==> config.mk <==
export PLATFORM = asap7
export DESIGN_NAME = bus_master
export DESIGN_NICKNAME = d
export VERILOG_FILES = /design/src/rtl/bus_master.sv
export SDC_FILE = /design/constraint.sdc
export NUM_CORES = 1
export LEC_CHECK = 0
export BUFFER_PORTS_ARGS = -buffer_cell BUFx4_ASAP7_75t_R
export CORE_ASPECT_RATIO = 0.8
export CORE_UTILIZATION = 40
export CORNER = BC
export DETAILED_ROUTE_END_ITERATION = 8
export SLEW_MARGIN = 40
export SYNTH_ARGS = -nofsm -noshare
export SYNTH_HDL_FRONTEND = slang
export SYNTH_SLANG_ARGS = --single-unit
==> constraint.sdc <==
# times in ps, capacitances in fF
create_clock -name clk -period 425 [get_ports clk]
set_input_delay 42.5 -clock clk [delete_from_list [all_inputs] [get_ports clk]]
set_output_delay 42.5 -clock clk [all_outputs]
set_load 10 [all_outputs]
==> src/rtl/bus_master.sv <==
// Bus initiator: fetches {src,dst} move instructions from program ROM, reads src over
// the shared register bus and writes the value to dst. PC and HALT are pseudo-registers
// on the same address map, giving jumps and stop without extra opcodes.
module bus_master #(
    parameter int unsigned           DATA_WIDTH     = 8,
    parameter int unsigned           ROM_ADDR_WIDTH = 8,
    parameter logic [DATA_WIDTH-2:0] PC_ADDR        = (DATA_WIDTH-1)'(7'h7E),
    parameter logic [DATA_WIDTH-2:0] HALT_ADDR      = (DATA_WIDTH-1)'(7'h7F)
) (
    input  logic                      clk,
    input  logic                      rst_n,
    input  logic                      run,
    output logic [ROM_ADDR_WIDTH-1:0] rom_addr,
    output logic                      rom_rd,
    input  logic [2*DATA_WIDTH-1:0]   rom_data,
    output logic [DATA_WIDTH-1:0]     addr_bus,
    output logic [DATA_WIDTH-1:0]     data_bus_in,
    input  logic [DATA_WIDTH-1:0]     data_bus_out,
    output logic                      halt
);

    localparam int unsigned REG_AW = DATA_WIDTH - 1;

    typedef struct packed {
        logic [DATA_WIDTH-1:0] src;
        logic [DATA_WIDTH-1:0] dst;
    } instr_t;

    typedef enum logic [2:0] {
        S_IDLE   = 3'd0,
        S_FETCH  = 3'd1,
        S_DECODE = 3'd2,
        S_READ   = 3'd3,
        S_WRITE  = 3'd4,
        S_HALT   = 3'd5
    } state_t;

    state_t                     state_q, state_d;
    logic [ROM_ADDR_WIDTH-1:0]  pc_q, pc_d;
    instr_t                     ir_q, ir_d;
    logic [DATA_WIDTH-1:0]      dreg_q, dreg_d;
    logic [DATA_WIDTH-1:0]      addr_bus_d;
    logic [DATA_WIDTH-1:0]      data_bus_in_d;
    logic                       rom_rd_d;
    logic                       halt_d;
    logic [REG_AW-1:0]          src_q, dst_q;
    logic                       unused_ir_top;

    // Register fields of the current instruction; the top bit of each byte is don't-care.
    assign src_q         = ir_q.src[REG_AW-1:0];
    assign dst_q         = ir_q.dst[REG_AW-1:0];
    assign unused_ir_top = ir_q.src[DATA_WIDTH-1] ^ ir_q.dst[DATA_WIDTH-1];

    // ROM address always tracks the program counter.
    assign rom_addr = pc_q;

    // Sequencer next state, datapath updates and next values of the registered outputs.
    always_comb begin
        state_d       = state_q;
        pc_d          = pc_q;
        ir_d          = ir_q;
        dreg_d        = dreg_q;
        addr_bus_d    = '0;
        data_bus_in_d = '0;
        rom_rd_d      = 1'b0;
        halt_d        = 1'b0;

        unique case (state_q)
            S_IDLE: begin
                if (run) state_d = S_FETCH;
            end
            S_FETCH: begin
                state_d = S_DECODE;
            end
            S_DECODE: begin
                ir_d    = rom_data;
                pc_d    = pc_q + ROM_ADDR_WIDTH'(1);
                state_d = S_READ;
            end
            S_READ: begin
                // PC reads come from the sequencer itself; the bus value is ignored.
                dreg_d  = (src_q == PC_ADDR) ? DATA_WIDTH'(pc_q) : data_bus_out;
                state_d = S_WRITE;
            end
            S_WRITE: begin
                if (dst_q == PC_ADDR) pc_d = ROM_ADDR_WIDTH'(dreg_q);
                if (dst_q == HALT_ADDR) state_d = S_HALT;
                else if (run)           state_d = S_FETCH;
                else                    state_d = S_IDLE;
            end
            S_HALT: begin
                if (!run) state_d = S_IDLE;
            end
            default: begin
                state_d = S_IDLE;
            end
        endcase

        // Outputs are registered, so decode them from the state being entered.
        unique case (state_d)
            S_READ: begin
                addr_bus_d = {1'b0, ir_d.src[REG_AW-1:0]};
            end
            S_WRITE: begin
                addr_bus_d    = {1'b1, ir_d.dst[REG_AW-1:0]};
                data_bus_in_d = dreg_d;
            end
            default: begin
                addr_bus_d    = '0;
                data_bus_in_d = '0;
            end
        endcase

        rom_rd_d = (state_d == S_FETCH);
        halt_d   = (state_d == S_HALT);
    end

    // State, datapath and output registers; reset aborts any instruction in flight.
    always_ff @(posedge clk or negedge rst_n) begin
        if (!rst_n) begin
            state_q     <= S_IDLE;
            pc_q        <= '0;
            ir_q        <= '0;
            dreg_q      <= '0;
            addr_bus    <= '0;
            data_bus_in <= '0;
            rom_rd      <= 1'b0;
            halt        <= 1'b0;
        end else begin
            state_q     <= state_d;
            pc_q        <= pc_d;
            ir_q        <= ir_d;
            dreg_q      <= dreg_d;
            addr_bus    <= addr_bus_d;
            data_bus_in <= data_bus_in_d;
            rom_rd      <= rom_rd_d;
            halt        <= halt_d;
        end
    end

endmodule
Word-level counts from Yosys, hierarchy flattened --
Index checks and enable logic that the tools add are counted.
Cells by class: add/sub/neg operators 1, multipliers 0, div/mod/pow operators 0, order comparisons 0, eq/ne operators 13, shift operators 0, mux-type cells 12, bitwise gates (word level) 0, reduce and logical (&&, ||, !) cells 3
Operators with widths (count):
- 8-bit 2-to-1 mux | 4
- 8-bit one-hot mux with 2 select lines | 2
- 7-bit == test, second input constant | 3
- 3-bit one-hot mux with 6 select lines | 1
- 15-bit 2-to-1 mux | 1
- 3-bit == test, second input constant | 4
- 3-bit by 2-bit == test with 1-bit output, second input constant | 3
- 3-bit 2-to-1 mux | 3
- 8-bit by 1-bit adder with 8-bit output, second input constant | 1
- 3-bit by 1-bit == test with 1-bit output, second input constant | 2
- 3-bit zero test | 1
- 2-bit != test, second input constant | 1
- 2-bit AND reduction | 1
- 2-bit nonzero test | 1
- 1-bit 2-to-1 mux | 1
Storage, ports and cells: register bits after elaboration 52, bits in latches 0, RAM bits 0, bits in read-only memories 0, input port bits 27, word-level logic and storage cells 39, memories 0

Depth between registers and ports, before layout --
Gate-level depths: netlist (run 1).
depth in word-level cells 5, mapped depth 7, mapped depth without buffers 5

Worst setup path before layout (run 1) --
Ideal clock, no wire load.
path type register to register, start register pc_q[0] (netlist: rom_addr[0]), end register dreg_q[0], arrival time 179.3 ps, required time 419.8 ps, setup slack 240.5 ps, stages on the path, launching flop included 6, path buffers 1, period minus slack after synthesis 184.5 ps, cell sequence DFFASRHQNx1 INVx1 OR5x1 OA211x2 BUFx6f AO21x2
On the way: cells in the longest elaborated chain, start to end 2
RTL lines:
- from (decl) | line 39 | logic [ROM_ADDR_WIDTH-1:0] pc_q, pc_d;
- from (signal assigned) | line 131 | pc_q <= pc_d;
- 8-bit 2-to-1 mux | line 82 | dreg_d = (src_q == PC_ADDR) ? DATA_WIDTH'(pc_q) : data_bus_out;
- 8-bit 2-to-1 mux | line 68 | unique case (state_q)
- to (signal assigned) | line 133 | dreg_q <= dreg_d;
- to (decl) | line 41 | logic [DATA_WIDTH-1:0] dreg_q, dreg_d;
No other way between the ends. A chain may end at the register's enable or synchronous reset.

Worst setup path in the final report (run 1) --
start register state_q[2], end register dreg_q[0]
On the way: cells in the longest elaborated chain, start to end 2
RTL lines:
- from (decl) | line 38 | state_t state_q, state_d;
- from (signal assigned) | line 130 | state_q <= state_d;
- 3-bit by 2-bit == test with 1-bit output | line 68
- 8-bit 2-to-1 mux | line 68
No other way between the ends.

==> impl_metrics.sql, run 1 <==
INSERT INTO impl_metrics (metric_group, metric, value, unit) VALUES
('outcome', 'outcome', 'finished clean', ''),
('worst_setup_path', 'cpPeakStageDelay', '72', 'ps'),
('die', 'design.core.area', '89.9', 'um^2'),
('grt', 'maximum_number_of_pins_on_one_net_before_global_route_repair', '52', ''),
('worst_setup_path', 'worst-setup-path-type', 'reg -> reg', ''),
('die', 'chipWidth', '12.8', 'um'),
('routing', 'detail_route.iter0.violations', '46', ''),
('die', 'row_count', '31', ''),
('die', 'initial_core_util', '0.414', ''),
('clock_tree', 'clock_tree.htree_level_count', '2', ''),
('synth', 'post_synthesis_async_set_or_reset_flop_share', '1.00', ''),
('timing', 'final-setup-viol-count', '0', ''),
('routing', 'ant_nets', '0', ''),
('synth', 'synth_ff_type', 'DFFASRHQNx1_ASAP7_75t_R', ''),
('synth', 'post_synthesis_share_of_cell_area_spent_on_and_or_nand_and_nor_gates', '0.200', ''),
('cells_and_area', 'num_antenna_cells', '0', ''),
('synth', 'avgSynthCellArea', '0.148', 'um^2'),
('power', 'power_per_cell_area', '21000', 'nW/um^2'),
('timing', 'slew-limit-headroom', '0.565', ''),
('routing', 'drt_drc_violations_left', '0', ''),
('clock_tree', 'cts_tree', 'done', ''),
('synth', 'area_share_of_xor_xnor_cells_in_the_synthesized_design', '0.00431', ''),
('power', 'p_comb_frac', '0.516', ''),
('clock_tree', 'cts_root_buf', 'BUFx4_ASAP7_75t_R', ''),
('worst_setup_path', 'worstSetupStartpointType', 'flip-flop', ''),
('clock_tree', 'cts.hold.buffers_added', '0', ''),
('worst_setup_path', 'worstSetupStartpoint', 'state_q[2]', ''),
('grt', 'grt.total_usage', '0.0655', ''),
('clock_tree', 'worst_setup_hold_path_clk_slew', '22', 'ps'),
('synth', 'complex_gate_fraction_of_the_synthesized_area', '0.189', ''),
('synth', 'netlist.area_leader.share', '0.519', ''),
('synth', 'synth_seq_area_share', '0.519', ''),
('worst_setup_path', 'endpoint_kind', 'flip-flop', ''),
('timing', 'final_number_of_hold_violating_endpoints', '0', ''),
('timing', 'grt_setup_unrepaired', 'no', ''),
('die', 'design.die.area', '136', 'um^2'),
('worst_setup_path', 'path_cells', 'INVx2, OR3x1, INVx8, OA211x2, AO21x2', ''),
('clock_tree', 'cts_max_path_buffers', '2', ''),
('timing', 'min_period', '254', 'ps'),
('timing', 'fmax', '3.94', 'GHz'),
('clock_tree', 'insertion_delay', '44', 'ps'),
('cells_and_area', 'finalNetCount', '375', ''),
('cells_and_area', 'layout.core_utilization', '0.515', ''),
('grt', 'gr-total-overflow', '0', ''),
('placed_design', 'buffer_ports.inserted', '50', ''),
('grt', 'grt_first_pass_wirelength', '1.14', 'mm'),
('timing', 'period_share', '0.598', ''),
('synth', 'syn-cell-area', '37.3', 'um^2'),
('timing', 'totalNegativeSetupSlack', '0', 'ps'),
('power', 'power.leakage', '21.3', 'nW'),
('die', 'dieHeight', '10.6', 'um'),
('grt', 'grt_pass1_vias', '2332', ''),
('power', 'switching_share', '0.449', ''),
('worst_setup_path', 'regToRegStartpoint', 'state_q[2]', ''),
('timing', 'setup_clock_skew_after_layout', '3.25', 'ps'),
('worst_setup_path', 'critical_path.slowest_cell', 'OR3x1_ASAP7_75t_R', ''),
('power', 'p_clk_frac', '0.118', ''),
('clock_tree', 'clkSinkCount', '51', ''),
('synth', 'synthMostInstantiatedCell', 'DFFASRHQNx1_ASAP7_75t_R', ''),
('min_path', 'worst_hold_path_type', 'in -> async', ''),
('power', 'vdd_ir_drop_max', '5990', 'uV'),
('synth', 'synth_cells', '252', ''),
('clock_tree', 'post_cts.repair.setup_buffers', '0', ''),
('synth', 'synth_adder_area_share', '0', ''),
('routing', 'vias', '2612', ''),
('placed_design', 'dp_hpwl', '526', 'um'),
('synth', 'synth.yosys.warnings', '1', ''),
('power', 'p_int', '0.537', 'mW'),
('synth', 'synth_comb_area_leader', 'simple AND/OR/NAND/NOR gates', ''),
('routing', 'via_per_inst', '6.36', ''),
('synth', 'synth.ff_latch_count', '51', '');
==> sequential cells by signal, summed over array words and instances, names as in the netlist <==
signal       count
halt             1
state_q          3
addr_bus         8
ir_q             7
rom_addr         8
rom_rd           1
dst_q            7
data_bus_in      8
dreg_q           8
==> logic make-up after synthesis <==
logic type | Yosys count
compound gates | 60
xor+xnor | 1
flops | 51
buf+inv | 60
other cells | 1
simple gates | 79
==> power by group through the flow <==
stage / Sequential (mW) / Combinational, mW / Clock, mW
after floorplan: 0.338 / 0.436 / 0
after global placement: 0.361 / 0.501 / 0
after detailed placement: 0.361 / 0.504 / 0
after CTS: 0.356 / 0.505 / 0.117
after global routing: 0.362 / 0.523 / 0.121
final: 0.357 / 0.503 / 0.115
==> stage by stage <==
stage | setup slack (ps) | hold slack (ps) | area [um^2] | power (mW) | instances
2_1_floorplan | 240 | 25.6 | 39.4 | 0.773 | 302
3_3_place_gp | 177 | 40.4 | 45.4 | 0.862 | 403
3_5_place_dp | 175 | 40.8 | 45.4 | 0.865 | 403
4_1_cts | 172 | 13.6 | 46.3 | 0.978 | 411
5_1_grt | 161 | 11.3 | 46.3 | 1.01 | 411
6_report | 171 | 8.86 | 46.3 | 0.975 | 411
==> layer usage <==
| metal | vias up | wire length, um |
|---|---|---|
| M1 | 986 | - |
| M2 | 1449 | 314 |
| M3 | 142 | 318 |
| M4 | 35 | 60 |
| M5 | 0 | 29 |
| M6 | 0 | 0 |
| M7 | - | 0 |
==> final timing paths <==
| kind | end | slack, ps | cells past startpoint |
|---|---|---|---|
| max | dreg_q[0] | 171 | 5 |
| min | dst_q[4] | 9 | 1 |
| max reg2reg | dreg_q[0] | 171 | 5 |
| min reg2reg | ir_q[14] | 41 | 1 |
| max in group asynchronous | dreg_q[2] | 384 | 1 |
| min in group clk | addr_bus[1] | 15 | 2 |
==> final cells by class <==
type                            instances  area [um^2]
Inverter                               49         2.26
Sequential cell                        51         19.3
Clock buffer                            7        0.919
Tap cell                               62         1.81
Fill cell                             533         43.6
Clock inverter                          1       0.0729
Timing Repair Buffer                   50         5.10
Tie cell                               51         2.23
Multi-Input combinational cell        140         14.6
==> placed cells by master, fill, tap and decap left out, types with 9 or more instances in the layout <==
cell type,instances
AND2x2_ASAP7_75t_R,11
AOI21x1_ASAP7_75t_R,10
BUFx4_ASAP7_75t_R,55
DFFASRHQNx1_ASAP7_75t_R,51
INVx1_ASAP7_75t_R,47
NAND2x1_ASAP7_75t_R,19
NOR2x1_ASAP7_75t_R,10
OA21x2_ASAP7_75t_R,16
OR4x1_ASAP7_75t_R,9
TIEHIx1_ASAP7_75t_R,51
Power figures use the tool's default switching activity.
==> inputs of run 2 (changes only) <==
==> constraint.sdc (replaced) <==
# times in ps, capacitances in fF
create_clock -name clk -period 250 [get_ports clk]
set_input_delay 25 -clock clk [delete_from_list [all_inputs] [get_ports clk]]
set_output_delay 25 -clock clk [all_outputs]
set_load 10 [all_outputs]
==> impl_metrics.sql, run 2 (same netlist as run 1, synthesis figures left out) <==
INSERT INTO impl_metrics (metric_group, metric, value, unit) VALUES
('clock_tree', 'insertion_delay', '44', 'ps'),
('routing', 'detail_route.iter0.violations', '93', ''),
('placed_design', 'dpl_cell_area', '45.9', 'um^2'),
('die', 'row_count', '31', ''),
('min_path', 'worst_hold_path_type', 'in -> reg', ''),
('worst_setup_path', 'worstSetupStartpointType', 'flip-flop', ''),
('placed_design', 'buffer_ports.inserted', '50', ''),
('grt', 'maximum_number_of_pins_on_one_net_before_global_route_repair', '52', ''),
('clock_tree', 'cts_repair_resize_count', '0', ''),
('timing', 'period_share', '0.819', ''),
('timing', 'maxSlewViolCount', '0', ''),
('routing', 'via_per_inst', '6.31', ''),
('placed_design', 'place_congestion', '0.514', ''),
('clock_tree', 'tritoncts.num_buffers', '5', ''),
('routing', 'ant_nets', '0', ''),
('worst_setup_path', 'timing.critical_path.required', '290', 'ps'),
('timing', 'grt_setup_unrepaired', 'no', ''),
('clock_tree', 'cts_max_path_buffers', '2', ''),
('worst_setup_path', 'cp.arrival', '245', 'ps'),
('power', 'power_per_cell_area', '34700', 'nW/um^2'),
('timing', 'final-setup-viol-count', '0', ''),
('die', 'initial_core_util', '0.414', ''),
('worst_setup_path', 'worst-setup-path-type', 'reg -> reg', ''),
('clock_tree', 'cts_tree', 'done', ''),
('job', 'cap_violations', '0', ''),
('outcome', 'outcome', 'finished clean', ''),
('clock_tree', 'clkSinkCount', '51', ''),
('routing', 'route.detailed.wl_per_inst', '1.70', 'um'),
('timing', 'slew-limit-headroom', '0.691', ''),
('die', 'dieHeight', '10.6', 'um'),
('grt', 'gr-total-overflow', '0', ''),
('cells_and_area', 'num_antenna_cells', '0', ''),
('routing', 'drt_pre_antenna_iters', '2', ''),
('placed_design', 'dp_hpwl', '545', 'um'),
('worst_setup_path', 'rrSetupSlack', '45', 'ps'),
('timing', 'min_period', '205', 'ps'),
('die', 'design.core.area', '89.9', 'um^2'),
('min_path', 'hold_path_depth', '3', ''),
('die', 'number_of_top_level_pins', '53', ''),
('worst_setup_path', 'worst-path-max-fanout', '14', ''),
('cells_and_area', 'area_growth_syn_to_layout', '26.5', '%'),
('timing', 'fmax', '4.88', 'GHz'),
('die', 'design.die.area', '136', 'um^2'),
('clock_tree', 'cts_root_buf', 'BUFx4_ASAP7_75t_R', ''),
('routing', 'postRouteWirelength', '720', 'um'),
('grt', 'grt_first_pass_wirelength', '1.18', 'mm'),
('worst_setup_path', 'endpoint_kind', 'flip-flop', ''),
('cells_and_area', 'most-common-layout-cells', '55 x BUFx4_ASAP7_75t_R, 51 x DFFASRHQNx1_ASAP7_75t_R, 51 x TIEHIx1_ASAP7_75t_R', ''),
('timing', 'tightest_slew', '99.0', 'ps'),
('timing', 'setup_clock_skew_after_layout', '3.27', 'ps'),
('clock_tree', 'clock_tree.htree_level_count', '2', ''),
('timing', 'final_number_of_hold_violating_endpoints', '0', ''),
('grt', 'grt.total_usage', '0.0675', ''),
('die', 'chipWidth', '12.8', 'um'),
('grt', 'grt_pass1_vias', '2440', ''),
('routing', 'drt_drc_violations_left', '0', ''),
('routing', 'vias', '2675', ''),
('cells_and_area', 'finalInstanceArea', '47.1', 'um^2'),
('power', 'vdd_ir_drop_max', '8510', 'uV'),
('cells_and_area', 'finalNetCount', '389', ''),
('worst_setup_path', 'ff2ff_path_depth', '5', ''),
('power', 'power.leakage', '21.9', 'nW'),
('placed_design', 'dpl.cell_count', '409', ''),
('cells_and_area', 'share_of_final_layout_standard_cells_stronger_than_drive_strength_1', '0.329', ''),
('clock_tree', 'worst_setup_hold_path_clk_slew', '21', 'ps'),
('timing', 'totalNegativeSetupSlack', '0', 'ps'),
('cells_and_area', 'final_common_cell', 'BUFx4_ASAP7_75t_R', ''),
('cells_and_area', 'final_instance_count_excl_fillers', '424', '');
-- run 2: changes by cell type in the layout (fill, tap and decap cells not counted) --
cell | before | now
BUFx8_ASAP7_75t_R | 1 | 0
INVx4_ASAP7_75t_R | 0 | 1
BUFx3_ASAP7_75t_R | 0 | 6
BUFx12_ASAP7_75t_R | 1 | 0
BUFx2_ASAP7_75t_R | 0 | 8
-- run 2: final cells by class --
cell class,instances,area (um^2)
clock buffer,5,0.510
clock inverter,2,0.160
fill,505,42.8
inverter,49,2.26
multi-input combinational,140,14.6
sequential,51,19.3
tap,62,1.81
tie,51,2.23
timing repair buffer,64,6.21
-- run 2: final timing paths --
path | start | to
setup / recovery | state_q[2] | addr_bus[1]
min in group asynchronous | rst_n | dst_q[4]
hold reg to reg | ir_q[14] | ir_q[14]
hold / removal | rom_data[11] | ir_q[11]
max in group asynchronous | rst_n | dreg_q[5]
setup reg to reg | state_q[2] | addr_bus[1]
-- run 2: critical path, cell delays in order (launching register included) --
cell and delay [ps]:
DFFASRHQNx1_ASAP7_75t_R 48, INVx2_ASAP7_75t_R 23, OR3x1_ASAP7_75t_R 53, BUFx3_ASAP7_75t_R 34
OR2x2_ASAP7_75t_R 21, AO32x1_ASAP7_75t_R 21
-- run 2: what timing repair did --
action	4_1_cts	5_1_grt
hold buffers	8	0
hold endpoints to repair	29	0
setup buffers	0	0
-- run 2: power breakdown --
group,switching [mW],total [mW],internal (mW),leakage (nW)
Combinational,0.538,0.898,0.360,15.6
Sequential,0.112,0.583,0.470,5.79
Clock,0.100,0.153,0.0533,0.495
Total,0.750,1.63,0.884,21.9
-- run 2: routing by layer --
metal | track usage | wire (um) | share of wire
M6 | 0 | 0 | 0
M7 | 0 | 0 | 0
M5 | 0.0229 | 34 | 0.047
M3 | 0.123 | 322 | 0.45
M4 | 0.0228 | 63 | 0.088
M2 | 0.164 | 300 | 0.42
-- run 2: stage by stage --
step,util,setup slack (ps),total power [mW],hold slack (ps)
4_1_cts,0.524,46.1,1.64,0.639
6_report,0.524,45.1,1.63,1.05
5_1_grt,0.524,37.7,1.69,0.223
2_1_floorplan,-,65.5,1.31,8.10
3_5_place_dp,0.510,49.1,1.49,41.0
3_3_place_gp,0.510,49.3,1.48,40.5
==> inputs of run 3 (changes only) <==
--- a/config.mk
+++ b/config.mk
@@ -5,6 +5,7 @@
 export SDC_FILE = /design/constraint.sdc
 export NUM_CORES = 1
 export LEC_CHECK = 0
+export ABC_AREA = 1
 export BUFFER_PORTS_ARGS = -buffer_cell BUFx4_ASAP7_75t_R
 export CORE_ASPECT_RATIO = 0.8
 export CORE_UTILIZATION = 40
==> constraint.sdc (replaced) <==
# times in ps, capacitances in fF
create_clock -name clk -period 210 [get_ports clk]
set_input_delay 21 -clock clk [delete_from_list [all_inputs] [get_ports clk]]
set_output_delay 21 -clock clk [all_outputs]
set_load 10 [all_outputs]
==> impl_metrics.sql, run 3 <==
INSERT INTO impl_metrics (metric_group, metric, value, unit) VALUES
('placed_design', 'detailedPlace.worstSlack', '19.6', 'ps'),
('die', 'number_of_top_level_pins', '53', ''),
('timing', 'final_number_of_hold_violating_endpoints', '1', ''),
('routing', 'detail_route.iter0.violations', '68', ''),
('cells_and_area', 'final_common_cell', 'BUFx4_ASAP7_75t_R', ''),
('worst_setup_path', 'worst-setup-path-type', 'reg -> reg', ''),
('worst_setup_path', 'endpoint_kind', 'flip-flop', ''),
('clock_tree', 'tritoncts.num_buffers', '5', ''),
('timing', 'grt_setup_unrepaired', 'no', ''),
('clock_tree', 'cts.hold.buffers_added', '16', ''),
('synth', 'avgSynthCellArea', '0.148', 'um^2'),
('routing', 'detailroute.wirelength.m4', '65', 'um'),
('timing', 'worst_hold_check_slack', '-0.869', 'ps'),
('die', 'design.core.area', '93.8', 'um^2'),
('clock_tree', 'post_cts.repair.setup_buffers', '0', ''),
('cells_and_area', 'most-common-layout-cells', '55 x BUFx4_ASAP7_75t_R, 51 x DFFASRHQNx1_ASAP7_75t_R, 51 x TIEHIx1_ASAP7_75t_R', ''),
('worst_setup_path', 'worst-path-max-fanout', '9', ''),
('cells_and_area', 'n_fill_cell', '528', ''),
('worst_setup_path', 'path_cells', 'NAND2x2, NOR2x2, NAND2x2, OAI21x1, BUFx6f, NOR2x1, AO21x1', ''),
('clock_tree', 'cts_repair_resize_count', '0', ''),
('worst_setup_path', 'worstSetupStartpointType', 'flip-flop', ''),
('synth', 'netlist.area_leader.share', '0.507', ''),
('synth', 'synth.yosys.warnings', '1', ''),
('worst_setup_path', 'ff2ff_path_depth', '7', ''),
('routing', 'wl_m3', '299', 'um'),
('synth', 'synth.ff_latch_count', '51', ''),
('die', 'design.die.area', '139', 'um^2'),
('worst_setup_path', 'regToRegStartpoint', 'state_q[1]', ''),
('timing', 'fin_ws', '14.1', 'ps'),
('cells_and_area', 'share_of_final_layout_standard_cells_stronger_than_drive_strength_1', '0.309', ''),
('grt', 'maximum_number_of_pins_on_one_net_before_global_route_repair', '52', ''),
('routing', 'routedLengthm2', '302', 'um'),
('worst_setup_path', 'rrSetupSlack', '14', 'ps'),
('timing', 'period_share', '0.933', ''),
('synth', 'post_synthesis_share_of_cell_area_spent_on_and_or_nand_and_nor_gates', '0.202', ''),
('synth', 'yosys-top-cells-area', 'DFFASRHQNx1_ASAP7_75t_R 51%, OAI21x1_ASAP7_75t_R 6.7%, NOR2x1_ASAP7_75t_R 6.4%', ''),
('clock_tree', 'clock_tree.htree_level_count', '2', ''),
('clock_tree', 'insertion_delay', '44', 'ps'),
('grt', 'grt_first_pass_wirelength', '1.12', 'mm'),
('grt', 'grt.total_usage', '0.0633', ''),
('worst_setup_path', 'reg2reg_to', 'rom_addr[0]', ''),
('power', 'power_per_cell_area', '40900', 'nW/um^2'),
('outcome', 'outcome', 'finished, violations left', ''),
('cells_and_area', 'area_growth_syn_to_layout', '27.1', '%'),
('placed_design', 'dp_hpwl', '521', 'um'),
('placed_design', 'dpl.cell_count', '415', ''),
('timing', 'tightest_slew', '97.0', 'ps'),
('synth', 'area_share_of_xor_xnor_cells_in_the_synthesized_design', '0.0126', ''),
('placed_design', 'buffer_ports.inserted', '50', ''),
('worst_setup_path', 'cpPeakStageDelay', '63', 'ps'),
('clock_tree', 'cts_max_path_buffers', '2', ''),
('synth', 'synth_adder_area_share', '0', ''),
('timing', 'totalNegativeSetupSlack', '0', 'ps'),
('die', 'row_count', '32', ''),
('routing', 'via_per_inst', '5.78', ''),
('synth', 'post_synth_num_cell_types', '29', ''),
('placed_design', 'place_congestion', '0.534', ''),
('synth', 'synth_seq_area_share', '0.507', ''),
('job', 'cap_violations', '0', ''),
('cells_and_area', 'final_instance_count_excl_fillers', '439', ''),
('timing', 'final-setup-viol-count', '0', ''),
('synth', 'synthMostInstantiatedCell', 'DFFASRHQNx1_ASAP7_75t_R', ''),
('routing', 'drt_drc_violations_left', '0', ''),
('clock_tree', 'clkSinkCount', '51', ''),
('routing', 'route.detailed.wl_per_inst', '1.59', 'um'),
('synth', 'synth_ff_type', 'DFFASRHQNx1_ASAP7_75t_R', ''),
('power', 'power.leakage', '22.0', 'nW'),
('die', 'initial_core_util', '0.406', ''),
('routing', 'vias', '2538', ''),
('routing', 'drt_pre_antenna_iters', '3', ''),
('synth', 'synth_cells', '257', ''),
('clock_tree', 'cts_tree', 'done', ''),
('synth', 'post-synth-top-area-cell', 'DFFASRHQNx1_ASAP7_75t_R', ''),
('worst_setup_path', 'critPathMostFrequentCell', 'NAND2x2_ASAP7_75t_R', ''),
('cells_and_area', 'num_antenna_cells', '0', ''),
('routing', 'top_signal_layer_used', 'M5', ''),
('worst_setup_path', 'cp.arrival', '228', 'ps'),
('clock_tree', 'worst_setup_hold_path_clk_slew', '22', 'ps'),
('timing', 'maxSlewViolCount', '0', ''),
('clock_tree', 'cts_root_buf', 'BUFx4_ASAP7_75t_R', ''),
('timing', 'setup_clock_skew_after_layout', '3.36', 'ps'),
('die', 'dieHeight', '10.7', 'um'),
('timing', 'fmax', '5.11', 'GHz'),
('synth', 'syn-cell-area', '38.1', 'um^2'),
('grt', 'gr-total-overflow', '0', ''),
('timing', 'min_period', '196', 'ps'),
('worst_setup_path', 'timing.critical_path.required', '242', 'ps'),
('power', 'vdd_ir_drop_max', '12000', 'uV'),
('grt', 'grt_pass1_vias', '2342', ''),
('synth', 'post_synthesis_async_set_or_reset_flop_share', '1.00', ''),
('synth', 'ys_top_cells_by_count', '51 x DFFASRHQNx1_ASAP7_75t_R, 42 x INVx1_ASAP7_75t_R, 28 x NOR2x1_ASAP7_75t_R', ''),
('routing', 'ant_nets', '0', ''),
('outcome', 'failed_checks', 'hold timing', ''),
('die', 'chipWidth', '12.9', 'um'),
('timing', 'slew-limit-headroom', '0.697', ''),
('cells_and_area', 'finalNetCount', '401', ''),
('worst_setup_path', 'critical_path.slowest_cell', 'DFFASRHQNx1_ASAP7_75t_R', ''),
('routing', 'postRouteWirelength', '699', 'um'),
('min_path', 'worst_hold_path_type', 'in -> async', ''),
('synth', 'synth_comb_area_leader', 'simple AND/OR/NAND/NOR gates', ''),
('synth', 'complex_gate_fraction_of_the_synthesized_area', '0.183', '');
[run 3: changes by cell type in the layout (fill, tap and decap cells not counted), moves of 7 or more]
cell and change:
BUFx2_ASAP7_75t_R +8, AND3x1_ASAP7_75t_R +9, OAI21x1_ASAP7_75t_R +17, OR5x1_ASAP7_75t_R -8, OR2x2_ASAP7_75t_R -8, NAND2x1_ASAP7_75t_R -13, AO22x1_ASAP7_75t_R -7, AO21x2_ASAP7_75t_R +9
AO32x1_ASAP7_75t_R -7, AO21x1_ASAP7_75t_R +23, OA21x2_ASAP7_75t_R -15, NOR2x1_ASAP7_75t_R +18
[run 3: kinds of logic (layout without fill, tap and decap cells)]
logic type / count (synthesis) / after routing
AO/OA/AOI/OAI: 68 / 68
flip-flops: 51 / 51
other: 1 / 51
XOR/XNOR: 3 / 3
AND/OR/NAND/NOR: 76 / 76
buffers and inverters: 58 / 126
[run 3: area by class of cell]
| class | instances | area, um^2 | area share |
|---|---|---|---|
| clock buffer | 6 | 0.685 | 0.0141 |
| tap | 64 | 1.87 | 0.0385 |
| tie | 51 | 2.23 | 0.0461 |
| sequential | 51 | 19.3 | 0.399 |
| timing repair buffer | 72 | 6.85 | 0.141 |
| multi-input combinational | 147 | 15.1 | 0.313 |
| inverter | 46 | 2.13 | 0.0439 |
| clock inverter | 2 | 0.190 | 0.00391 |
[run 3: stage by stage]
stage / cell area [um^2] / hold WS, ps / power [mW] / util
after CTS: 48.4 / 3.09 / 1.99 / 0.516
final: 48.4 / -0.869 / 1.98 / 0.516
after floorplan: 40.3 / 4.10 / 1.61 / -
after detailed placement: 46.4 / 41.2 / 1.77 / 0.495
after global routing: 48.4 / 1.26 / 2.04 / 0.516
after global placement: 46.4 / 41.8 / 1.77 / 0.495
[run 3: how the worst max path moves through the flow]
stage | end | cells past startpoint | from
final | rom_addr[0] | 7 | state_q[1]
after global routing | rom_addr[0] | 7 | state_q[1]
after CTS | rom_addr[0] | 7 | state_q[1]
after detailed placement | rom_addr[0] | 7 | state_q[0]
after global placement | rom_addr[0] | 7 | state_q[1]
after floorplan | rom_addr[7] | 6 | rom_addr[2]
[run 3: where the power goes]
part           internal [mW]  switching [mW]
Combinational          0.433           0.661
Sequential             0.547           0.127
Clock                 0.0862           0.125
Total                   1.07           0.913
[run 3: metal layers]
| metal | global-route usage | vias up |
|---|---|---|
| M1 | - | 992 |
| M2 | 0.164 | 1380 |
| M3 | 0.111 | 130 |
| M4 | 0.0205 | 36 |
| M5 | 0.0178 | 0 |
| M6 | 0 | 0 |
| M7 | 0 | - |
[run 3: critical path, delay by kind of cell, from the launching register on]
kind                   cells  cell delay (ps)
and+or+nand+nor            4               62
DFF                        1               63
buffers and inverters      1               24
AOI/OAI and AO/OA          2               31
